### src/rtl/imem_loader_pkg.sv
// ---------------------------------------------------------------------------
// imem_loader_pkg
//   Shared types and constants for the instruction-memory loader.
//   loader_state_t : frame-parsing FSM states
//   SYNC_BYTE_DEF  : default frame start marker
//   BYTE_W/WORD_W/LEN_W : widths of a stream byte, a memory word, the length field
// ---------------------------------------------------------------------------
package imem_loader_pkg;

   typedef enum logic [2:0] {
      IDLE,
      LEN0,
      LEN1,
      DATA,
      CSUM,
      DONE,
      ERROR
   } loader_state_t;

   localparam logic [7:0] SYNC_BYTE_DEF = 8'hA5;
   localparam int         BYTE_W        = 8;
   localparam int         WORD_W        = 32;
   localparam int         LEN_W         = 16;

endpackage

### src/rtl/imem_loader_byte_packer.sv
// ---------------------------------------------------------------------------
// imem_loader_byte_packer
//   Packs a little-endian byte stream into 32-bit words.
//   clk, rst      : clock, asynchronous active-low reset
//   clear         : force the byte index back to 0 (start of a new frame)
//   byte_valid    : accept byte_data this cycle
//   byte_data     : incoming byte
//   byte_idx      : position (0..3) the next accepted byte will occupy
//   word_ready    : one-cycle pulse, the cycle after the 4th byte is accepted
//   word_data     : packed word, valid while word_ready is high (held after)
// ---------------------------------------------------------------------------
module imem_loader_byte_packer
   import imem_loader_pkg::*;
(
   input  logic              clk,
   input  logic              rst,
   input  logic              clear,
   input  logic              byte_valid,
   input  logic [BYTE_W-1:0] byte_data,
   output logic [1:0]        byte_idx,
   output logic              word_ready,
   output logic [WORD_W-1:0] word_data
);

   logic [1:0]        idx_q,   idx_d;
   logic [23:0]       sr_q,    sr_d;
   logic              ready_q, ready_d;
   logic [WORD_W-1:0] word_q,  word_d;

   always_comb begin
      idx_d   = idx_q;
      sr_d    = sr_q;
      ready_d = 1'b0;
      word_d  = word_q;
      if (clear) begin
         idx_d = 2'd0;
      end else if (byte_valid) begin
         if (idx_q == 2'd3) begin
            // sr_q holds bytes 0..2 with byte 0 in the low lane
            word_d  = {byte_data, sr_q};
            ready_d = 1'b1;
            idx_d   = 2'd0;
         end else begin
            // shift in from the top so earlier bytes settle toward bit 0
            sr_d  = {byte_data, sr_q[23:8]};
            idx_d = idx_q + 2'd1;
         end
      end
   end

   always_ff @(posedge clk or negedge rst) begin
      if (!rst) begin
         idx_q   <= 2'd0;
         sr_q    <= 24'd0;
         ready_q <= 1'b0;
         word_q  <= '0;
      end else begin
         idx_q   <= idx_d;
         sr_q    <= sr_d;
         ready_q <= ready_d;
         word_q  <= word_d;
      end
   end

   assign byte_idx   = idx_q;
   assign word_ready = ready_q;
   assign word_data  = word_q;

endmodule

### src/rtl/imem_loader.sv
// ---------------------------------------------------------------------------
// imem_loader
//   Receives a framed byte stream (SYNC, LEN_LO, LEN_HI, 4N data bytes, CSUM)
//   and writes the payload into instruction memory one word at a time. The
//   core is held (core_run=0) until a frame's XOR checksum verifies.
//   clk, rst        : clock, asynchronous active-low reset
//   in_valid/in_data/in_ready : byte stream handshake
//   restart         : pulse, leaves DONE/ERROR for IDLE
//   wr_en/wr_addr/wr_data : instruction memory write port
//   core_run        : core may fetch
//   done / error    : frame accepted / frame rejected
// ---------------------------------------------------------------------------
module imem_loader
   import imem_loader_pkg::*;
#(
   parameter int              ADDR_W    = 10,
   parameter logic [7:0]      SYNC_BYTE = SYNC_BYTE_DEF,
   parameter int              BASE_ADDR = 0
) (
   input  logic              clk,
   input  logic              rst,
   input  logic              in_valid,
   input  logic [7:0]        in_data,
   output logic              in_ready,
   input  logic              restart,
   output logic              wr_en,
   output logic [ADDR_W-1:0] wr_addr,
   output logic [31:0]       wr_data,
   output logic              core_run,
   output logic              done,
   output logic              error
);

   localparam logic [LEN_W:0]    MAX_WORDS = (LEN_W+1)'(2**ADDR_W);
   localparam logic [ADDR_W-1:0] BASE      = ADDR_W'(BASE_ADDR);

   loader_state_t     state_q, state_d;
   logic [LEN_W-1:0]  len_q, len_d;
   logic [LEN_W-1:0]  word_cnt_q, word_cnt_d;
   logic [7:0]        csum_q, csum_d;
   logic [ADDR_W-1:0] addr_q, addr_d;
   logic              run_q, run_d;
   logic              done_q, done_d;
   logic              err_q, err_d;

   logic              xfer;
   logic              pk_clear;
   logic              pk_valid;
   logic [1:0]        pk_idx;
   logic              pk_ready;
   logic [31:0]       pk_word;
   logic [LEN_W-1:0]  len_new;

   assign in_ready = (state_q != DONE) && (state_q != ERROR);
   assign xfer     = in_valid && in_ready;
   assign len_new  = {in_data, len_q[7:0]};
   assign pk_clear = (state_q == IDLE) && xfer && (in_data == SYNC_BYTE);
   assign pk_valid = (state_q == DATA) && xfer;

   imem_loader_byte_packer u_packer (
      .clk        (clk),
      .rst        (rst),
      .clear      (pk_clear),
      .byte_valid (pk_valid),
      .byte_data  (in_data),
      .byte_idx   (pk_idx),
      .word_ready (pk_ready),
      .word_data  (pk_word)
   );

   always_comb begin
      state_d    = state_q;
      len_d      = len_q;
      word_cnt_d = word_cnt_q;
      csum_d     = csum_q;
      addr_d     = addr_q;
      run_d      = run_q;
      done_d     = done_q;
      err_d      = err_q;

      // address advances once the word currently on the port has been written
      if (pk_ready) addr_d = addr_q + ADDR_W'(1);

      unique case (state_q)
         IDLE: begin
            if (xfer && (in_data == SYNC_BYTE)) begin
               state_d    = LEN0;
               run_d      = 1'b0;
               done_d     = 1'b0;
               err_d      = 1'b0;
               csum_d     = 8'h00;
               word_cnt_d = '0;
               addr_d     = BASE;
            end
         end
         LEN0: begin
            if (xfer) begin
               len_d[7:0] = in_data;
               state_d    = LEN1;
            end
         end
         LEN1: begin
            if (xfer) begin
               len_d = len_new;
               if ({1'b0, len_new} > MAX_WORDS) begin
                  state_d = ERROR;
                  err_d   = 1'b1;
                  run_d   = 1'b0;
               end else if (len_new == '0) begin
                  state_d = CSUM;
               end else begin
                  state_d = DATA;
               end
            end
         end
         DATA: begin
            if (xfer) begin
               csum_d = csum_q ^ in_data;
               if (pk_idx == 2'd3) begin
                  word_cnt_d = word_cnt_q + LEN_W'(1);
                  if (word_cnt_q == len_q - LEN_W'(1)) state_d = CSUM;
               end
            end
         end
         CSUM: begin
            if (xfer) begin
               if (in_data == csum_q) begin
                  state_d = DONE;
                  done_d  = 1'b1;
                  run_d   = 1'b1;
               end else begin
                  state_d = ERROR;
                  err_d   = 1'b1;
                  run_d   = 1'b0;
               end
            end
         end
         DONE, ERROR: begin
            // core_run deliberately untouched: a running core keeps running
            // until the next sync byte arrives
            if (restart) begin
               state_d = IDLE;
               done_d  = 1'b0;
               err_d   = 1'b0;
            end
         end
         default: state_d = IDLE;
      endcase
   end

   always_ff @(posedge clk or negedge rst) begin
      if (!rst) begin
         state_q    <= IDLE;
         len_q      <= '0;
         word_cnt_q <= '0;
         csum_q     <= 8'h00;
         addr_q     <= BASE;
         run_q      <= 1'b0;
         done_q     <= 1'b0;
         err_q      <= 1'b0;
      end else begin
         state_q    <= state_d;
         len_q      <= len_d;
         word_cnt_q <= word_cnt_d;
         csum_q     <= csum_d;
         addr_q     <= addr_d;
         run_q      <= run_d;
         done_q     <= done_d;
         err_q      <= err_d;
      end
   end

   assign wr_en    = pk_ready;
   assign wr_data  = pk_word;
   assign wr_addr  = addr_q;
   assign core_run = run_q;
   assign done     = done_q;
   assign error    = err_q;

endmodule

### config.mk
export PLATFORM = ihp-sg13g2
export DESIGN_NAME = imem_loader
export DESIGN_NICKNAME = d
export VERILOG_FILES = /design/src/rtl/imem_loader_pkg.sv /design/src/rtl/imem_loader_byte_packer.sv /design/src/rtl/imem_loader.sv
export SDC_FILE = /design/constraint.sdc
export NUM_CORES = 1
export LEC_CHECK = 0
export BUFFER_PORTS_ARGS = -buffer_cell sg13g2_buf_2
export CAP_MARGIN = 10
export CORE_ASPECT_RATIO = 1.5
export CORE_MARGIN = 20
export CORE_UTILIZATION = 50
export CTS_CLUSTER_SIZE = 4
export DETAILED_ROUTE_END_ITERATION = 10
export PLACE_DENSITY = 0.73
export SLEW_MARGIN = 20
export SYNTH_ARGS = -nofsm -noshare
export SYNTH_HDL_FRONTEND = slang
export SYNTH_SLANG_ARGS = --single-unit
export TNS_END_PERCENT = 1
### constraint.sdc
create_clock -name clk -period 1.5 [get_ports clk]
set_clock_uncertainty 0.1 [all_clocks]
set_input_delay 0.075 -clock clk [delete_from_list [all_inputs] [get_ports clk]]
set_output_delay 0.075 -clock clk [all_outputs]
set_load 0.05 [all_outputs]
Word-level counts from Yosys, hierarchy flattened:

Cells that the tools add are included.

* bits of input ports: 12
* register bits after elaboration: 115
* logic and storage cells: 114

* add/sub/neg operators: 4
* multiplexer cells: 45
* $lt $le $gt $ge: 1
* reductions and logical operators: 24
* equality and inequality tests: 23
* bitwise logic cells: 4

Operators with widths (count)
* 2-to-1 mux 16 bit: 3
* case mux 16 bit (2 select lines): 1
* case mux 8 bit (2 select lines): 2
* 2-to-1 mux 10 bit: 3
* 2-to-1 mux 3 bit: 10
* 2-to-1 mux 8 bit: 3
* case mux 3 bit (6 select lines): 1
* adder 16 x 1 -> 16 bit (second input constant): 1
* == test 16 bit: 1
* > comparator 16 x 11 -> 1 bit (second input constant): 1
* zero test 16 bit: 1
* != test 2 bit (second input constant): 8
* subtractor 16 x 1 -> 16 bit (second input constant): 1
* 2-to-1 mux 1 bit: 15
* AND reduction 3 bit: 4
* adder 10 x 1 -> 10 bit (second input constant): 1
* AND reduction 5 bit: 2
* == test 3 bit (second input constant): 3
* == test 8 bit: 1
* == test 8 bit (second input constant): 1
* 2-to-1 mux 2 bit: 4
* AND reduction 8 bit: 1
* XOR 8 bit: 1
* AND reduction 7 bit: 1
* other kinds (17): 31

Logic depth before layout (Yosys ltp):

Gate-level depths: netlist (run 1).

* depth in word-level cells: 7
* depth in mapped cells: 10

Modules after synthesis:

A second synthesis (run 1) with hierarchy kept.

* cell total of the unflattened synthesis: 534
* area, all modules: 10567.0 µm²

By module, submodules not included
* imem_loader: sequential area each 2743.4 µm², area an instance 6461.0 µm², instances 1, cells an instance 404
* imem_loader_byte_packer: sequential area each 2890.3 µm², area an instance 4106.0 µm², instances 1, cells an instance 130

Least setup slack after synthesis (run 1):

No wires, ideal clock.

* kind: reg2reg
* from: reg len_q[3]
* to: reg state_q[1]
* stages on the path, launching flop included: 8
* setup time: 124 ps
* path slack: -67 ps
* data arrival time: 1344 ps
* data required time: 1276 ps
* cells stage by stage: dfrbpq_1 buf_8 or4_1 nor4_1 mux2_1 a221oi_1 a21oi_1 or4_1

* word-level cells in the longest chain between the ends: 5
* elaborated cells between the ends (all ways): 10

RTL lines
* start: declaration: RTL line imem_loader.sv:38 `logic [LEN_W-1:0] len_q, len_d;`
* start signal: assignment: RTL line imem_loader.sv:163 `len_q <= len_d;`
* parallel branches: the longest is 5 deep, another holds subtractor 16 x 1 -> 16 bit
* end signal: assignment: RTL line imem_loader.sv:162 `state_q <= state_d;`
* end: declaration: RTL line imem_loader.sv:37 `loader_state_t state_q, state_d;`

Parallel ways; which one is timed is not known. The select of a mux whose other input is x is not followed.
A chain may end at the register's enable or synchronous reset.

Final worst setup path (run 1):

* from: reg len_q[5]
* to: reg state_q[0]

The elaborated chain is that of the path after synthesis.

==> flow_metrics.tcl, run 1 <==
set metrics [dict create \
    fp.coreArea_sq_um 20450 \
    vias 4646 \
    grt_overflow 0 \
    crit_fanout 2 \
    synth_area_sq_um 10470 \
    ios 59 \
    antenna_found_initial 0 \
    drive_above_1_share_pct 18.78 \
    worst_pin_slew_ns 0.2522 \
    grt_pass1_wl_um 30720 \
    cts_buffers 49 \
    setup_violations 3 \
    crit_type "reg2reg" \
    htreeDepth 5 \
    cellPowerDensity_nw_per_um2 1110 \
    drt_iter0_drc 270 \
    port_buffers 58 \
    status "finished, violations left" \
    num-nets-final 720 \
    grt_max_degree 17 \
    wirelength_um 19670 \
    violations "max-fanout violations, negative setup slack" \
    avgSynthCellArea_sq_um 19.21 \
    cp.required_ns 1.62 \
    fin_area_sq_um 13130 \
    clock_latency_ns 0.36 \
    synth_fp_nets 557 \
    clk_pin_slew_ns 0.02 \
    die_height_um 217.2 \
    synth_top_area_share_pct 53.80 \
    whs_ns 0.1868 \
    postSynthCellCount 545 \
    hold_path_class "reg2reg" \
    yosys-top-cells-area "dfrbpq_1 54%, mux2_1 12%, nor2_1 3.6%" \
    grt_pass1_vias 4522 \
    design.die.area_sq_um 34360 \
    cts-root-buf "buf_8" \
    via_per_inst 6.462 \
    slowest_delay_ns 0.22 \
    cts.path.max_buffers 3 \
    place_area_sq_um 11280 \
    start_util_pct 51.21 \
    cpMostUsedCell "a221oi_1" \
    drtAntennaViolNets 0 \
    post-route-util_pct 64.21 \
    wl_per_cell_um 27.35 \
    fmax_ghz 0.6249 \
    vdd_drop_max_uv 20390 \
    row_count 46 \
    yosys_warnings 1 \
    crit_chain "buf_2 > or4_1 > nor4_2 > mux2_1 > a221oi_1 > buf_1 > and2_1 > a221oi_1" \
    clock_sinks 115 \
    drc 0 \
    dpl.cell_count 641 \
    area_growth_pct 25.39 \
    cp_slowest_cell "a221oi_1" \
    n_antenna_cell 0 \
    place.gp.congestion 0.4795 \
    power_mw 14.58 \
    fin_crit_sh_pct 106.7 \
    finalCriticalPeriod_ns 1.600 \
    drt_pass1_iterations 5 \
    yosys.area.top_type "dfrbpq_1" \
    drv_slew 0 \
    fin_setup_tns_ns -0.2628 \
    end_kind "register" \
    dp_slack_ns -0.08910 \
    maxCapViolCount 0 \
    track_usage_pct 7.880 \
    rsz0062_at_grt "true" \
    yosysSeqAreaShare_pct 53.80 \
    fp.dieW_um 158.2 \
    leakage_nw 570.5 \
    fin_cells 719 \
    ys_ff_latch 115 \
    drv_fanout 1 \
    dp.final_hpwl_um 13880 \
    finalHoldViolations 0 \
    cts_tree "done" \
    crit_arrival_ns 1.72 \
    taps 0 \
    worst_slack_ns -0.1004 \
    start_kind "register" \
    slew_headroom_pct 89.94 \
    ys_types 31 \
]
cells in the final DEF (no fill, tap or decap), types with 13 or more instances in the layout:
master	synthesis	layout
nand4_1	14	14
nand2_1	23	23
buf_1	39	75
dfrbpq_1	115	113
nor2_1	52	52
xnor2_1	20	20
inv_1	8	21
buf_2	6	70
o21ai_1	34	34
xor2_1	22	22
nor2b_1	13	13
buf_16	0	16
nand3_1	16	16
mux2_1	72	72
buf_8	1	37
nand2b_1	24	24
report_power, final:
group | total, mW | switching (mW) | internal, mW
Sequential | 6.47 | 0.642 | 5.83
Clock | 4.44 | 1.26 | 3.18
Combinational | 3.67 | 2.06 | 1.62
Total | 14.6 | 3.95 | 10.6
layer usage:
layer	GRT usage [%]	up-vias	routed length, um
Metal5	0	-	21
Metal4	0.4506	2	997
Metal3	10.43	144	7562
Metal2	21.73	2182	11090
Metal1	-	2318	-
state kept, by name, indices dropped and copies added, names as in the netlist:
name                 cells
done                     1
u_packer.word_ready      1
len_q                   16
state_q                  3
error                    1
csum_q                   8
u_packer.word_data      32
u_packer.byte_idx        2
u_packer.sr_q           24
wr_addr                 10
core_run                 1
word_cnt_q              16
worst max-delay path: cells and delay by family, from the launching register on:
family / cells / cell delay (ns)
AOI/OAI and AO/OA: 2 / 0.29
and+or+nand+nor: 3 / 0.47
DFF: 1 / 0.19
muxes: 1 / 0.20
buffers and inverters: 2 / 0.22
layout make-up:
| class | count | area [sq um] |
|---|---|---|
| clock buffer | 49 | 1504 |
| clock inverter | 13 | 70.76 |
| fill | 941 | 7319 |
| inverter | 10 | 58.06 |
| multi-input combinational | 369 | 4362 |
| sequential | 115 | 5637 |
| timing repair buffer | 163 | 1497 |
kinds of logic (layout without fill, tap and decap cells):
| family | Yosys count | count (layout) | synth area share [%] |
|---|---|---|---|
| and+or+nand+nor | 196 | 196 | 17.64 |
| DFF | 115 | 115 | 53.80 |
| muxes | 72 | 72 | 12.48 |
| buffers and inverters | 61 | 235 | 4.696 |
| AOI/OAI and AO/OA | 59 | 59 | 5.561 |
| xor gates and xnor gates | 42 | 42 | 5.822 |
Yosys cell counts:
cell,n
dfrbpq_1,115
mux2_1,72
nor2_1,52
buf_1,39
o21ai_1,34
nand2b_1,24
nand2_1,23
xor2_1,22
xnor2_1,20
nand3_1,16
nand4_1,14
a21oi_1,13
nor2b_1,13
nor3_1,9
inv_1,8
or4_1,8
a221oi_1,6
and3_1,6
and4_1,6
buf_2,6
or3_1,6
and2_1,5
buf_4,5
a22oi_1,4
nand3b_1,4
nor4_1,4
nor4_2,3
or2_1,3
a21o_1,2
inv_2,2
buf_8,1
repair_timing:
action                     in CTS  in global routing
gates resized for setup         4                  8
hold buffers                   11                  0
setup endpoints to repair       3                 12
setup buffers                   4                  2
pin swaps                       5                  9
hold endpoints to repair       44                  0
worst paths after layout:
check | startpoint | end | slack [ns] | cells past startpoint
min in group asynchronous | rst | len_q[5]$_DFFE_PN0P_ | 0.34 | 3
worst max-delay path | len_q[5]$_DFFE_PN0P_ | state_q[0]$_DFFE_PN0P_ | -0.10 | 8
worst min-delay path | done$_DFFE_PN0P_ | done$_DFFE_PN0P_ | 0.19 | 2
max in group asynchronous | rst | wr_addr[1]$_DFF_PN0_ | 0.60 | 4
worst max register to register | len_q[5]$_DFFE_PN0P_ | state_q[0]$_DFFE_PN0P_ | -0.10 | 8
worst min register to register | done$_DFFE_PN0P_ | done$_DFFE_PN0P_ | 0.19 | 2
(Power assumes the default switching activity.)
==> run 2: changes to the inputs <==
Settings changed: GPL_TIMING_DRIVEN set to 0.
==> flow_metrics.tcl, run 2 (synthesis gave the netlist of run 1 again) <==
set metrics [dict create \
    clock_latency_ns 0.36 \
    drt_iter0_drc 302 \
    worstRegToRegCells 8 \
    crit_fanout 5 \
    grt_max_degree 17 \
    cts-root-buf "buf_8" \
    clk_pin_slew_ns 0.02 \
    drive_above_1_share_pct 19.54 \
    power_mw 14.65 \
    status "finished, violations left" \
    cp.required_ns 1.62 \
    ios 59 \
    dp.final_hpwl_um 14840 \
    cpMostUsedCell "a221oi_1" \
    crit_arrival_ns 1.74 \
    track_usage_pct 8.462 \
    drc 0 \
    maxCapViolCount 0 \
    min_to "u_packer.sr_q[16]$_DFFE_PN0P_" \
    grt_pass1_vias 4754 \
    cts_tree "done" \
    path_buf_inv 2 \
    largest_reg_flops 32 \
    min_path_cells 3 \
    vias 4755 \
    vdd_drop_max_uv 16580 \
    worst_pin_slew_ns 0.3025 \
    crit_family "simple AND/OR/NAND/NOR gates" \
    setup_violations 3 \
    cts_buffers 49 \
    finalCriticalPeriod_ns 1.621 \
    via_per_inst 6.496 \
    reg2reg_from "state_q[1]$_DFFE_PN0P_" \
    drt_pass1_iterations 4 \
    fin_crit_sh_pct 108.1 \
    worst_slack_ns -0.1208 \
    row_count 46 \
    wl_per_cell_um 28.86 \
    fp.dieW_um 158.2 \
    n_antenna_cell 0 \
    drv_fanout 1 \
    place.gp.congestion 0.4801 \
    reg2reg_to "state_q[0]$_DFFE_PN0P_" \
    taps 0 \
    slowest_delay_ns 0.52 \
    drtAntennaViolNets 0 \
    grt_overflow 0 \
    mostFrequentLayoutCells "113 x dfrbpq_1, 80 x buf_1, 72 x mux2_1" \
    violations "max-fanout violations, negative setup slack" \
    fmax_ghz 0.6170 \
    grt_pass1_wl_um 33180 \
    regToRegSetupSlack_ns -0.08 \
    cp_slowest_cell "dlygate4sd3_1" \
    die_height_um 217.2 \
    place_area_sq_um 11250 \
    hold_path_class "in2reg" \
    start_kind "input port" \
    fp.coreArea_sq_um 20450 \
    fin_area_sq_um 13380 \
    crit_type "in2reg" \
    design.die.area_sq_um 34360 \
    num-nets-final 733 \
    area_growth_pct 27.81 \
    leakage_nw 556.1 \
    end_kind "register" \
    crit_chain "buf_1 > dlygate4sd3_1 > nand2b_1 > nand4_1 > nor4_2 > a221oi_1 > and2_1 > a221oi_1" \
    final_common_cell "dfrbpq_1" \
    port_buffers 49 \
    wirelength_um 21130 \
    rsz0062_at_grt "true" \
    htreeDepth 5 \
    hp-start "in_data[0]" \
    cts.path.max_buffers 3 \
    start_util_pct 51.21 \
    finalHoldViolations 0 \
    clock_sinks 115 \
    antenna_found_initial 0 \
    cellPowerDensity_nw_per_um2 1095 \
    slew_headroom_pct 87.94 \
    fin_setup_tns_ns -0.2315 \
    drv_slew 0 \
    startpoint "in_data[4]" \
]
run 2: cell count changes in the layout (fill, tap and decap cells not counted), moves of 5 or more:
cell   previous run  this run
buf_1            75        80
buf_2            70        62
buf_4             3        12
buf_8            37        42
run 2: how the worst max path moves through the flow:
stage	cells after the start	slack, ns	to
CTS	8	-0.04	state_q[1]$_DFFE_PN0P_
finish	8	-0.12	state_q[0]$_DFFE_PN0P_
detailed placement	11	-0.51	word_cnt_q[4]$_DFFE_PN0P_
floorplan	8	0.003	state_q[1]$_DFFE_PN0P_
global placement	1	-0.35	u_packer.word_data[5]$_DFFE_PN0P_
global route	8	-0.19	state_q[0]$_DFFE_PN0P_
run 2: where the power goes:
part	switching (mW)	internal [mW]
Clock	1.24	3.18
Combinational	2.15	1.67
Sequential	0.584	5.83
Total	3.98	10.7
run 2: metal layers:
layer	up-vias	GRT usage, %	wire length [um]
Metal3	160	11.54	8121
Metal5	-	0	10
Metal1	2341	-	-
Metal4	3	0.2832	1007
Metal2	2251	23.12	11990
run 2: final cells by class:
type                       instances  area [sq um]
sequential                       115          5637
fill                             945          7065
buffer                            49         506.2
clock buffer                      49          1504
clock inverter                    13         70.76
timing repair buffer             127          1234
multi-input combinational        369          4369
inverter                          10         61.69
run 2: what timing repair did:
action / in CTS / in global routing
setup buffers: 11 / 9
gates cloned: 0 / 0
endpoints found under the hold margin: 24 / 0
gates resized for setup: 26 / 21
hold buffers: 13 / 0
setup endpoints to repair: 71 / 77
pin swaps: 9 / 8
run 2: per-stage QoR:
step	hold slack [ns]	util [%]	instances	setup WS (ns)
4_1_cts	0.002186	64.56	723	-0.04413
6_report	0.01683	65.45	732	-0.1208
2_1_floorplan	0.07201	-	545	0.002815
3_5_place_dp	0.1942	55.03	639	-0.5144
3_3_place_gp	0.1869	53.43	594	-0.3513
5_1_grt	0.01827	65.45	732	-0.1905
run 2: worst reg2reg max path, stage by stage, from the launching register on:
cell      delay [ns]
dfrbpq_1        0.21
buf_1           0.11
buf_2           0.12
nor2_1          0.23
a22oi_1         0.15
o21ai_1         0.11
a221oi_1        0.12
and2_1          0.14
a221oi_1        0.14
